===== src/rtl/riscv_fetch_queue.sv =====
// Instruction fetch front-end: credit-limited requests to a variable-latency
// instruction memory, in-order return queue, and redirect flush of in-flight responses.
module riscv_fetch_queue #(
  parameter int unsigned DEPTH    = 4,
  parameter int unsigned XLEN     = 32,
  parameter int unsigned RESET_PC = 0,
  parameter int unsigned PC_STEP  = 1
) (
  input  logic            clk,
  input  logic            rst,
  output logic            imem_req_valid,
  input  logic            imem_req_ready,
  output logic [XLEN-1:0] imem_req_addr,
  input  logic            imem_rsp_valid,
  input  logic [XLEN-1:0] imem_rsp_data,
  output logic            id_valid,
  input  logic            id_ready,
  output logic [XLEN-1:0] id_instr,
  output logic [XLEN-1:0] id_pc,
  input  logic            redirect_valid,
  input  logic [XLEN-1:0] redirect_pc,
  input  logic            halt,
  output logic            busy
);

  localparam int unsigned PW = $clog2(DEPTH);
  localparam int unsigned CW = PW + 1;
  localparam logic [XLEN-1:0] RST_PC  = XLEN'(RESET_PC);
  localparam logic [XLEN-1:0] STEP    = XLEN'(PC_STEP);
  localparam logic [CW:0]     DEPTH_W = (CW+1)'(DEPTH);

  localparam logic [1:0] ST_FETCH = 2'd0;
  localparam logic [1:0] ST_FLUSH = 2'd1;
  localparam logic [1:0] ST_HALT  = 2'd2;

  logic [1:0]      state_q, state_d;
  logic [XLEN-1:0] fetch_pc_q, fetch_pc_d;
  logic [XLEN-1:0] resp_pc_q, resp_pc_d;
  logic [CW-1:0]   count_q, count_d;
  logic [CW-1:0]   outst_q, outst_d;
  logic [CW-1:0]   discard_q, discard_d;
  logic [PW-1:0]   rd_ptr_q, rd_ptr_d;
  logic [PW-1:0]   wr_ptr_q, wr_ptr_d;
  logic [XLEN-1:0] instr_mem_q [DEPTH];
  logic [XLEN-1:0] pc_mem_q    [DEPTH];

  logic credit_ok, req_fire, rsp_take, rsp_drop, push, pop;

  // Credit covers queued plus in-flight, so every response is guaranteed a slot.
  assign credit_ok = ({1'b0, count_q} + {1'b0, outst_q}) < DEPTH_W;
  assign imem_req_valid = !rst && (state_q == ST_FETCH) && !halt && !redirect_valid && credit_ok;
  assign imem_req_addr  = fetch_pc_q;
  assign req_fire       = imem_req_valid && imem_req_ready;

  // Responses with nothing outstanding belong to requests issued before a reset.
  assign rsp_take = imem_rsp_valid && (outst_q != '0);
  assign rsp_drop = rsp_take && ((discard_q != '0) || redirect_valid);
  assign push     = rsp_take && !rsp_drop;

  assign id_valid = (count_q != '0);
  assign id_instr = id_valid ? instr_mem_q[rd_ptr_q] : '0;
  assign id_pc    = id_valid ? pc_mem_q[rd_ptr_q] : '0;
  assign pop      = id_valid && id_ready && !redirect_valid;
  assign busy     = (outst_q != '0) || (discard_q != '0);

  always_comb begin
    state_d    = state_q;
    fetch_pc_d = fetch_pc_q;
    resp_pc_d  = resp_pc_q;
    count_d    = count_q;
    rd_ptr_d   = rd_ptr_q;
    wr_ptr_d   = wr_ptr_q;
    outst_d    = outst_q + CW'(req_fire) - CW'(rsp_take);
    discard_d  = discard_q;
    if (redirect_valid) begin
      count_d    = '0;
      rd_ptr_d   = '0;
      wr_ptr_d   = '0;
      discard_d  = outst_q - CW'(rsp_take);
      fetch_pc_d = redirect_pc;
      resp_pc_d  = redirect_pc;
      if (discard_d != '0) state_d = ST_FLUSH;
      else if (halt)       state_d = ST_HALT;
      else                 state_d = ST_FETCH;
    end else begin
      count_d   = count_q + CW'(push) - CW'(pop);
      wr_ptr_d  = wr_ptr_q + PW'(push);
      rd_ptr_d  = rd_ptr_q + PW'(pop);
      discard_d = discard_q - CW'(rsp_take && (discard_q != '0));
      if (req_fire) fetch_pc_d = fetch_pc_q + STEP;
      if (push)     resp_pc_d  = resp_pc_q + STEP;
      case (state_q)
        ST_FETCH: if (halt) state_d = ST_HALT;
        ST_FLUSH: if (discard_d == '0) state_d = halt ? ST_HALT : ST_FETCH;
        ST_HALT:  if (!halt) state_d = ST_FETCH;
        default:  state_d = ST_FETCH;
      endcase
    end
  end

  always_ff @(posedge clk) begin
    if (rst) begin
      state_q    <= ST_FETCH;
      fetch_pc_q <= RST_PC;
      resp_pc_q  <= RST_PC;
      count_q    <= '0;
      outst_q    <= '0;
      discard_q  <= '0;
      rd_ptr_q   <= '0;
      wr_ptr_q   <= '0;
    end else begin
      state_q    <= state_d;
      fetch_pc_q <= fetch_pc_d;
      resp_pc_q  <= resp_pc_d;
      count_q    <= count_d;
      outst_q    <= outst_d;
      discard_q  <= discard_d;
      rd_ptr_q   <= rd_ptr_d;
      wr_ptr_q   <= wr_ptr_d;
    end
  end

  // Storage needs no reset: id_* are masked while the queue is empty.
  always_ff @(posedge clk) begin
    if (!rst && push) begin
      instr_mem_q[wr_ptr_q] <= imem_rsp_data;
      pc_mem_q[wr_ptr_q]    <= resp_pc_q;
    end
  end

endmodule


===== config.mk =====
export PLATFORM = ihp-sg13g2
export DESIGN_NAME = riscv_fetch_queue
export DESIGN_NICKNAME = d
export VERILOG_FILES = /design/src/rtl/riscv_fetch_queue.sv
export SDC_FILE = /design/constraint.sdc
export NUM_CORES = 1
export LEC_CHECK = 0
export BUFFER_PORTS_ARGS = -buffer_cell sg13g2_buf_4
export CORE_AREA = 20 20 281 284
export CTS_CLUSTER_DIAMETER = 80
export DETAILED_ROUTE_END_ITERATION = 16
export DIE_AREA = 0 0 301 304
export GPL_TIMING_DRIVEN = 0
export PLACE_DENSITY = 0.67
export SLEW_MARGIN = 20
export SYNTH_ARGS = -nofsm -noshare
export SYNTH_HDL_FRONTEND = slang
export SYNTH_SLANG_ARGS = --single-unit

===== constraint.sdc =====
create_clock -name clk -period 1.5 [get_ports clk]
set_clock_uncertainty 0.15 [all_clocks]
set_input_delay 0.075 -clock clk [delete_from_list [all_inputs] [get_ports clk]]
set_output_delay 0.075 -clock clk [all_outputs]
set_load 0.01 [all_outputs]

* Yosys cells after proc, flatten, opt, wreduce, memory -nomap -nowiden
Memory sizes are Yosys's and may differ from the RTL's. A register that Yosys moved wholly into a read port is not among the register bits. Index checks and enable logic that the tools add are counted.
Storage, ports and cells: bits in writable memories 256, logic and storage cells 73, output and inout port bits 99, input bits 71, bits in registers 79, memories kept 2
Cells by class: muxes and demuxes 18, equal/unequal tests 5, $lt $le $gt $ge 1, add/subtract/negate cells 11, reductions and logical operators 28
Memory list:
- instr_mem_q | words 4, width 32, read ports 1, clocked after memory_dff 1, write ports 1, line 44 | logic [XLEN-1:0] instr_mem_q [DEPTH];
- pc_mem_q | words 4, width 32, read ports 1, clocked after memory_dff 1, write ports 1, line 45 | logic [XLEN-1:0] pc_mem_q [DEPTH];
Operator list (number):
- 32-bit two-way mux | 6
- 32-bit by 1-bit adder with 32-bit output, second input constant | 2
- 2-bit two-way mux | 8
- 1-bit logical AND | 12
- 3-bit nonzero test | 4
- 3-bit by 1-bit subtractor with 3-bit output | 4
- 3-bit != test, second input constant | 3
- 3-bit by 1-bit adder with 3-bit output | 2
- 2-bit case mux with 3 select lines | 1
- 2-bit by 1-bit adder with 2-bit output | 2
- 3-bit by 3-bit adder with 4-bit output | 1
- 1-bit zero test | 4
- 4-bit by 3-bit < comparator with 1-bit output, second input constant | 1
- 2-bit nonzero test | 2
- 3-bit zero test | 1
- 3-bit two-way mux | 1
- 3-bit AND reduction | 1
- 2-bit by 1-bit == test with 1-bit output, second input constant | 1
- 2-bit == test, second input constant | 1
- 2-bit zero test | 1
- 1-bit logical OR | 2
- 1-bit two-way mux | 2
- 2-bit OR reduction | 1

* Logic depth before layout (Yosys ltp)
Gate-level depths: netlist of run 1.
depth in word-level cells 8, gate-level depth with buffers 9, gate-level depth less buffers 5

* Least setup slack after synthesis of run 1
Ideal clock, no wire load.
kind flip-flop to flip-flop, start register resp_pc_q[6], end register resp_pc_q[28], stages on the path, launching flop included 9, setup time 0.118 ns, slack 0.077 ns, data arrival time 1.155 ns, data required time 1.232 ns, period minus slack after synthesis 1.423 ns, buffers on the path 3, cells stage by stage dfrbpq_1 buf_1 and4_1 nand4_1 buf_2 or2_1 buf_2 or4_1 and4_1
On the way: cells in the longest elaborated chain, start to end 3
RTL lines:
- start, declared | line 38 | logic [XLEN-1:0] resp_pc_q, resp_pc_d;
- start signal, assigned | line 114 | resp_pc_q <= resp_pc_d;
- 32-bit by 1-bit adder with 32-bit output | line 91 | if (push) resp_pc_d = resp_pc_q + STEP;
- 32-bit two-way mux | line 91
- 32-bit two-way mux | line 75 | if (redirect_valid) begin
No other way between the ends. The select of a mux whose other input is x is not followed. A chain may end at the register's enable or synchronous reset.

* Worst setup path in the final report of run 1
start register discard_q[1], end memory pc_mem_q[3][3]
On the way: cells in the longest elaborated chain, start to end 8
RTL lines:
- start, declared | line 41 | logic [CW-1:0] discard_q, discard_d;
- start signal, assigned | line 117 | discard_q <= discard_d;
- 3-bit nonzero test | line 57 | assign rsp_drop = rsp_take && ((discard_q != '0) || redirect_valid);
- 1-bit logical OR | line 57
- 1-bit logical AND | line 57
- 1-bit zero test | line 58 | assign push = rsp_take && !rsp_drop;
- 1-bit logical AND | line 58
- 1-bit logical AND | line 125 | if (!rst && push) begin
- 1-bit two-way mux | line 125
- 1-bit two-way mux (not written as such) | line 127 | pc_mem_q[wr_ptr_q] <= resp_pc_q;
- end, declared | line 45
No other way between the ends.

==> summary.md, run 1 <==
| Metric | Value |
|---|---|
| DR iter-0 viols | 756 |
| Worst R2R End | pc_mem_q[3][3] |
| WL final | 71.6 mm |
| Top cell type's share of synthesized area | 54.2% |
| Final min period | 1.63 ns |
| CTS Sinks | 335 |
| Iteration count of the initial detailed-routing pass | 5 |
| Global-route wire length before repair | 102 mm |
| All-layer global routing usage | 9.62% |
| Antenna Violating Nets Remaining | 0 |
| Hold_sp | rst |
| Dpl ws | -0.989 ns |
| Reg-to-Reg Start | discard_q[1] |
| Synth unique cells | 35 |
| Mapped Avg Cell Area | 22.6 µm² |
| Core ar. | 68000 µm² |
| Min-Delay Path Class | input port to flop |
| Vias in the first global route | 13300 |
| Clock Path Buffers | 3 |
| Power Density | 475 nW/µm² |
| Via Count | 13000 |
| Nets | 2270 |
| Critical path required time | 1.54 ns |
| Final setup margin | -0.132 ns |
| Synth Instances | 1341 |
| Die height | 304 µm |
| DP Area | 35800 µm² |
| Largest net degree at the start of global routing | 9 |
| Slew margin rel. | 87.2% |
| Critical path type | flop to flop |
| Worst-skew pair later-pin latency | 0.33 ns |
| Ports | 170 |
| Hold-critical path depth | 5 |
| Initial antenna violation count | 0 |
| Worst Path Arrival | 1.67 ns |
| Final instance area | 45500 µm² |
| #FFs+latches synth | 335 |
| IR drop worst, VDD | 0.0204 V |
| Crit-path max FO | 6 |
| Die width | 301 µm |
| Main synth FF type | dfrbpq_1 |
| Flop2flop setup slack | -0.13 ns |
| Seq/Total Area, Yosys | 54.2% |
| Dominant cell type by area after synthesis | dfrbpq_1 |
| Static leakage | 1900 nW |
| Final period utilization | 109% |
| Commonest non-fill, non-tap cell in the layout | tiehi |
| Placer Congestion | 0.541 |
| Worst hold endpoint | resp_pc_q[29] |
| Fin. max-slew vios | 0 |
| Port Buffer Count | 167 |
| Max-fanout violation count | 0 |
| Setup violators final | 247 |
| Failing checks | setup timing |
| Tapcells | 0 |
| Clock Tree Root | buf_8 |
| Hold Fails Final Rpt | 0 |
| Status | finished with violations |
| Maxcap violations | 0 |
| Initial Utilization | 44.5% |
| Cell Rows | 69 |
| Post-DP HPWL | 51.1 mm |
| WL/cell | 32.5 µm |
| Top post-synthesis cells by area | dfrbpq_1 54%, mux2_1 16%, mux4_1 8.1% |
| Max Clk Rate | 613 MHz |
| Drc violations | 0 |
| Clock transition at the registers of the reported paths | 0.03 ns |
| Most frequent cells in the layout | 335 x tiehi, 304 x dfrbpq_1, 262 x mux2_1 |
| H-tree level count | 3 |
| Crit path launch type | flop |
| Worst Tran Pin Value | 0.320 ns |
| N_diodes | 0 |
| TritonCTS clock tree | built |
| FF-to-FF path depth | 11 |
| Total CTS buffers | 52 |
| Share of layout cells above drive strength 1 | 24.6% |
| RSZ-0062 raised after global routing | true |
| Die area | 91500 µm² |
| Area grow syn2layout | 50.3% |
| Global route total overflow | 0 |
| Synth Cell Area | 30300 µm² |
| Routed vias/inst | 5.89 |
| Worst Setup End Kind | flop |
| Ys Warns | 1 |
==> synth_stat cells, types with 4 or more instances <==
cell type,count
buf_4,25
a21o_1,8
nor2_1,50
mux2_1,262
a221oi_1,16
a22oi_1,10
and4_1,11
or3_1,5
buf_2,31
and2_1,73
buf_8,9
nand4_1,29
nor2b_1,11
or2_1,4
xor2_1,15
xnor2_1,16
nand3_1,29
nand2_1,44
dfrbpq_1,335
or4_1,6
buf_1,70
and3_1,11
nor4_1,26
inv_1,30
a21oi_1,65
mux4_1,64
nor3_1,31
o21ai_1,39
nand2b_1,6
==> critical path, cell delays in order (launching register included) <==
cell and delay [ns]:
dfrbpq_2 0.20, or2_1 0.15, nor4_2 0.12, buf_2 0.13, buf_8 0.08, nand4_1 0.12, buf_8 0.15, buf_16 0.09
buf_16 0.08, buf_16 0.07, buf_8 0.07, o21ai_1 0.09
==> where the power goes <==
| group | switching [mW] | internal, mW |
|---|---|---|
| logic | 0.570 | 0.641 |
| registers | 0.139 | 12.5 |
| clock network | 2.70 | 5.08 |
==> cells by family (layout without fill, tap and decap cells) <==
kind of cell,after synthesis,after routing,share of synthesized area (%)
simple gates,344,344,10.8
flops,335,335,54.2
mux,326,326,23.8
buf+inv,165,695,5.05
compound gates,139,139,4.63
xor+xnor,31,31,1.49
other cells,1,335,0.0240
==> flip-flops by register name, indices dropped and copies added, names as in the netlist, 3 cells and up <==
name / count
imem_req_addr: 32
discard_q: 3
count_q: 3
instr_mem_q: 128
outst_q: 3
pc_mem_q: 128
resp_pc_q: 32
==> layer usage <==
metal	routed length, µm	GRT usage, %	vias to the layer above	share of wire, %
Metal2	37900	23.4	6032	53
Metal1	-	-	6585	-
Metal3	30600	15.4	374	43
Metal4	2970	0.448	6	4.2
Metal5	55	0	-	0.077
==> timing repair <==
item                                   4_1_cts  5_1_grt
pin swaps                                   78       76
hold buffers                                74        0
endpoints found under the hold margin      205        0
cloned                                       0        0
resized for setup                          393      177
setup buffers                               93       92
setup endpoints to repair                  392      363
==> metrics by stage <==
| stage | util, % | setup TNS [ns] | total power [mW] | cells | hold WS, ns |
|---|---|---|---|---|---|
| 2_1_floorplan | - | 0 | 13.2 | 1675 | 0.0143 |
| 5_1_grt | 66.9 | -34.04 | 22.1 | 2205 | 0.0339 |
| 4_1_cts | 63.3 | -12.30 | 21.6 | 2133 | 0.000270 |
| 6_report | 66.9 | -14.14 | 21.6 | 2205 | 0.0615 |
| 3_5_place_dp | 52.6 | -229.11 | 13.7 | 1934 | 0.106 |
| 3_3_place_gp | 51.6 | -57.47 | 13.6 | 1842 | 0.106 |
==> worst max-delay path by stage <==
stage                        from           endpoint  slack, ns  depth (start not counted)
floorplan            resp_pc_q[6]      resp_pc_q[28]       0.08                          8
global placement       count_q[1]       id_instr[29]      -0.33                          7
detailed placement     outst_q[1]  instr_mem_q[0][2]      -0.99                         13
CTS                 resp_pc_q[11]      resp_pc_q[28]      -0.13                          9
global route         discard_q[2]      resp_pc_q[28]      -0.23                          9
finish               discard_q[1]     pc_mem_q[3][3]      -0.13                         11
==> layout make-up <==
class | instances | area, µm²
plain buffers | 100 | 2230
clock buffers | 57 | 2390
clock inverters | 3 | 27.2
fillers | 2914 | 22500
inverters | 30 | 163
multi-input cells | 840 | 12700
flip-flops and latches | 335 | 16500
tie cells | 335 | 2430
repair buffers | 505 | 9060
Note: power is estimated with default switching activity, not from simulation.
==> run 2: changes to the inputs <==
- SETUP_SLACK_MARGIN: default -> 0.15
==> run 2 against run 1 <==
  * The run still ends with setup timing unresolved
  * Sequential power about the same
  * First-iteration DRC count increased by 6.2%
  * Non-clock buffer count increased by 44
  * Sequential share of layout area decreased by 1.6 points
  * Cell count grew 2.1%
  * Critical path depth up 1
  * Flip-flop and latch count is the same
  * Clock-buffer cell count rose by 2
  * Fmax decreased by 6.5%
  * Routed wire length grew 3.2%
  * Register-to-register slack got worse by 0.11 ns
  * Power rose by 1.3%
  * Critical endpoint is now imem_req_addr[5]
==> summary.md, run 2 (synthesis gave the netlist of run 1 again) <==
| Metric | Value |
|---|---|
| Worst Tran Pin Value | 0.330 ns |
| All-layer global routing usage | 9.96% |
| Vias in the first global route | 13800 |
| Maxcap violations | 0 |
| Final period utilization | 116% |
| Fin. max-slew vios | 0 |
| Tapcells | 0 |
| Iteration count of the initial detailed-routing pass | 4 |
| Port Buffer Count | 167 |
| Sum Neg Setup Slack | -35.09 ns |
| Worst Setup End Kind | flop |
| Cell Rows | 69 |
| Most frequent cells in the layout | 335 x tiehi, 321 x dfrbpq_1, 262 x mux2_1 |
| IR drop worst, VDD | 0.00914 V |
| Global route total overflow | 0 |
| Setup violators final | 372 |
| Wire length on Metal2 | 38.8 mm |
| Util after Layout | 69.8% |
| Placer Congestion | 0.544 |
| WL final | 73.8 mm |
| Drc violations | 0 |
| Share of layout cells above drive strength 1 | 27.2% |
| Routed vias/inst | 5.91 |
| DR iter-0 viols | 803 |
| N_diodes | 0 |
| H-tree level count | 3 |
| Die width | 301 µm |
| Max Clk Rate | 573 MHz |
| # fillers | 2699 |
| Metal3 routed WL | 31.7 mm |
| Final setup margin | -0.246 ns |
| TritonCTS clock tree | built |
| Die height | 304 µm |
| Top flop regs | instr_mem_q: 128 flops, pc_mem_q: 128 flops |
| CTS Sinks | 335 |
| Static leakage | 1850 nW |
| Reg area | 16400 µm² |
| Commonest non-fill, non-tap cell in the layout | tiehi |
| Core ar. | 68000 µm² |
| Antenna Violating Nets Remaining | 0 |
| Die area | 91500 µm² |
| Total CTS buffers | 53 |
| Critical path type | flop to flop |
| Global-route wire length before repair | 105 mm |
| Routed wl Metal4 | 3.23 mm |
| Dpl ws | -1.10 ns |
| Ports | 170 |
| Final instance area | 47500 µm² |
| Initial Utilization | 44.5% |
| Hold Fails Final Rpt | 0 |
| Clock Tree Root | buf_8 |
| Nets | 2315 |
| Clock transition at the registers of the reported paths | 0.03 ns |
| Crit-path max FO | 7 |
| Status | finished with violations |
| WL/cell | 32.8 µm |
| Max-fanout violation count | 0 |
| Power Density | 461 nW/µm² |
| Slew margin rel. | 86.8% |
| Crit path launch type | flop |
| Multi-input combinational cell area | 12800 µm² |
| Final min period | 1.75 ns |
| Min-Delay Path Class | input port to flop |
| Worst-skew pair later-pin latency | 0.34 ns |
| Largest net degree at the start of global routing | 9 |
| Via Count | 13300 |
| Post-DP HPWL | 50.9 mm |
| Worst Path Arrival | 1.78 ns |
| RSZ-0062 raised after global routing | true |
| DP Area | 36200 µm² |
| Area grow syn2layout | 56.9% |
| Clock Path Buffers | 3 |
| Initial antenna violation count | 0 |
| Critical path required time | 1.53 ns |
| Failing checks | setup timing |
-- run 2: worst paths after layout --
check / depth (start not counted) / slack [ns] / from / endpoint
max: 12 / -0.25 / outst_q[0] / imem_req_addr[5]
min: 6 / 0.04 / imem_req_ready / imem_req_addr[23]
max reg2reg: 12 / -0.25 / outst_q[0] / imem_req_addr[5]
min reg2reg: 2 / 0.14 / pc_mem_q[3][3] / pc_mem_q[3][3]
-- run 2: repair_timing --
action                                  in CTS  in global routing
resized for setup                          500                163
hold buffers                                72                  0
endpoints found under the setup margin     393                399
endpoints found under the hold margin      206                  0
setup buffers                               99                 84
pin swaps                                   95                 98
-- run 2: stage by stage --
step	cells	hold slack [ns]	total power, mW
2_1_floorplan	1675	0.0143	13.2
3_3_place_gp	1842	0.104	13.6
3_5_place_dp	1934	0.106	13.7
4_1_cts	2168	0.00365	21.8
5_1_grt	2252	0.0310	22.4
6_report	2252	0.0398	21.9
-- run 2: power by group --
part           internal [mW]  switching (mW)
combinational          0.691           0.605
sequential              12.5           0.120
clock                   5.22            2.77
-- run 2: cell type report --
| class | instances | share of cell area [%] |
|---|---|---|
| clock inverters | 4 | 0.0612 |
| inverters | 30 | 0.344 |
| tie cells | 335 | 5.12 |
| plain buffers | 135 | 6.46 |
| flip-flops and latches | 335 | 34.6 |
| clock buffers | 59 | 5.18 |
| multi-input cells | 840 | 27.0 |
| repair buffers | 514 | 21.2 |
-- run 2: critical path: stages, from the launching register on --
cell      delay, ns
dfrbpq_1       0.19
buf_8          0.09
buf_8          0.07
a21o_1         0.14
a21o_1         0.16
buf_8          0.10
buf_16         0.07
buf_16         0.07
buf_16         0.07
buf_1          0.08
nor4_2         0.11
xnor2_1        0.10
o21ai_1        0.17
-- run 2: routing by layer --
layer,share of wire (%),track usage [%],vias up
Metal5,0.073,0,-
Metal4,4.4,0.421,9
Metal3,43,15.9,404
Metal2,53,24.3,6203
Metal1,-,-,6686
==> run 3: changes to the inputs <==
- CORE_AREA: 20 20 281 284 -> 20 20 273 276
- DIE_AREA: 0 0 301 304 -> 0 0 293 296
- PLACE_DENSITY: 0.67 -> 0.71
==> run 3 against run 2 <==
  * The run still ends with setup timing unresolved
  * Routed wire length up 3.5%
  * Non-clock buffer count up 7
  * Clock-buffer cell count down 2
  * Hold slack better by 0.013 ns
  * Critical path type unchanged
  * Critical endpoint is now resp_pc_q[18]
  * Largest power group unchanged
==> summary.md, run 3 (synthesis gave the netlist of run 1 again) <==
| Metric | Value |
|---|---|
| Worst Setup End Kind | flop |
| Global route total overflow | 0 |
| Critical path type | flop to flop |
| Max stage delay on crit path | 0.23 ns |
| Min-Delay Path Class | input port to flop |
| Critical path required time | 1.54 ns |
| Ports | 170 |
| Status | finished with violations |
| WL/cell | 33.9 µm |
| Via Count | 13600 |
| Worst Path Arrival | 1.80 ns |
| Core ar. | 63900 µm² |
| Power Density | 460 nW/µm² |
| Final period utilization | 117% |
| Iteration count of the initial detailed-routing pass | 5 |
| Initial antenna violation count | 0 |
| Drc violations | 0 |
| Worst Hold Margin | 0.0533 ns |
| Highest routed layer | Metal5 |
| WL final | 76.4 mm |
| Clock Tree Root | buf_8 |
| Commonest non-fill, non-tap cell in the layout | tiehi |
| Clock transition at the registers of the reported paths | 0.03 ns |
| DR iter-0 viols | 931 |
| Largest net degree at the start of global routing | 9 |
| Antenna Violating Nets Remaining | 0 |
| Crit-path max FO | 8 |
| Most frequent cells in the layout | 335 x tiehi, 314 x dfrbpq_1, 262 x mux2_1 |
| Post-DP HPWL | 51.3 mm |
| Worst path most repeated cell | buf_8 |
| IR drop worst, VDD | 0.00956 V |
| Share of layout cells above drive strength 1 | 26.0% |
| Routed vias/inst | 6.04 |
| Final min period | 1.76 ns |
| Worst path cell trace | buf_2 -> buf_8 -> and4_1 -> nand4_1 -> buf_2 -> buf_8 -> or2_1 -> buf_8 -> buf_1 -> o21ai_1 -> a221oi_1 |
| Setup violators final | 362 |
| Max Clk Rate | 570 MHz |
| Failing checks | setup timing |
| Metal3 routed WL | 31.8 mm |
| All-layer global routing usage | 10.8% |
| RSZ-0062 raised after global routing | true |
| Die width | 293 µm |
| Max-fanout violation count | 0 |
| Area grow syn2layout | 55.8% |
| Total power | 21.7 mW |
| Clock Path Buffers | 3 |
| Routed wl Metal4 | 4.42 mm |
| Worst-skew pair later-pin latency | 0.33 ns |
| Top flop regs | instr_mem_q: 128 flops, pc_mem_q: 128 flops |
| # fillers | 2309 |
| Tapcells | 0 |
| Vias in the first global route | 14000 |
| Global-route wire length before repair | 109 mm |
| Maxcap violations | 0 |
| Cell Rows | 67 |
| CTS Sinks | 335 |
| Die height | 296 µm |
| Placer Congestion | 0.552 |
| H-tree level count | 3 |
| Initial Utilization | 47.3% |
| Hold Fails Final Rpt | 0 |
| Nets | 2320 |
| Total CTS buffers | 51 |
| Port Buffer Count | 167 |
| N_diodes | 0 |
| Final setup margin | -0.256 ns |
| Fin. max-slew vios | 0 |
| Crit path launch type | flop |
| Wire length on Metal2 | 40.2 mm |
| Die area | 86700 µm² |
| Static leakage | 1620 nW |
| TritonCTS clock tree | built |
| Slowest-stage cell, CP | nand4_1 |
| Slew margin rel. | 88.0% |
| Worst Tran Pin Value | 0.301 ns |
## run 3: cell type report
type	instances	area, µm²	share of cell area [%]
Clock inverter	1	5.44	0.0115
Sequential cell	335	16400	34.9
Timing Repair Buffer	521	9940	21.1
Multi-Input combinational cell	840	12800	27.1
Clock buffer	57	2390	5.07
Tie cell	335	2430	5.16
Buffer	135	3000	6.37
Inverter	30	163	0.346
## run 3: final timing paths
path | start | endpoint | slack, ns | depth (start not counted)
max reg2reg | resp_pc_q[8] | resp_pc_q[18] | -0.26 | 11
min | rst | resp_pc_q[29] | 0.05 | 5
min reg2reg | pc_mem_q[3][17] | pc_mem_q[3][17] | 0.15 | 2
max | resp_pc_q[8] | resp_pc_q[18] | -0.26 | 11
## run 3: critical path, delay by kind of cell (launching register included)
kind | cells | cell delay, ns
AO/OA/AOI/OAI | 2 | 0.19
flip-flops | 1 | 0.17
buffers and inverters | 6 | 0.59
AND/OR/NAND/NOR | 3 | 0.51
## run 3: stage by stage
| stage | cell area, µm² | worst slack [ns] | util (%) | std cells | TNS, ns |
|---|---|---|---|---|---|
| 4_1_cts | 45400 | -0.198 | 71.1 | 2199 | -21.83 |
| 2_1_floorplan | 33100 | 0.0844 | - | 1675 | 0 |
| 3_3_place_gp | 35500 | -0.320 | 55.6 | 1842 | -41.86 |
| 5_1_grt | 47100 | -0.319 | 73.7 | 2254 | -56.59 |
| 3_5_place_dp | 36200 | -1.09 | 56.6 | 1934 | -225.08 |
| 6_report | 47100 | -0.256 | 73.7 | 2254 | -31.38 |
## run 3: power breakdown
group	internal [mW]	switching, mW
clock	5.06	2.73
combinational	0.688	0.627
sequential	12.5	0.115
## run 3: per-layer routing
layer | vias to the layer above | track usage, %
Metal1 | 6691 | -
Metal2 | 6391 | 27.1
Metal3 | 526 | 16.5
Metal4 | 2 | 0.646
Metal5 | - | 0
## run 3: repair_timing
| action | 4_1_cts | 5_1_grt |
|---|---|---|
| hold buffers | 74 | 0 |
| setup buffers | 133 | 55 |
| cloned | 0 | 0 |
| endpoints found under the hold margin | 204 | 0 |
| gates resized for setup | 500 | 125 |
| setup endpoints to repair | 393 | 398 |
| pin swaps | 109 | 94 |
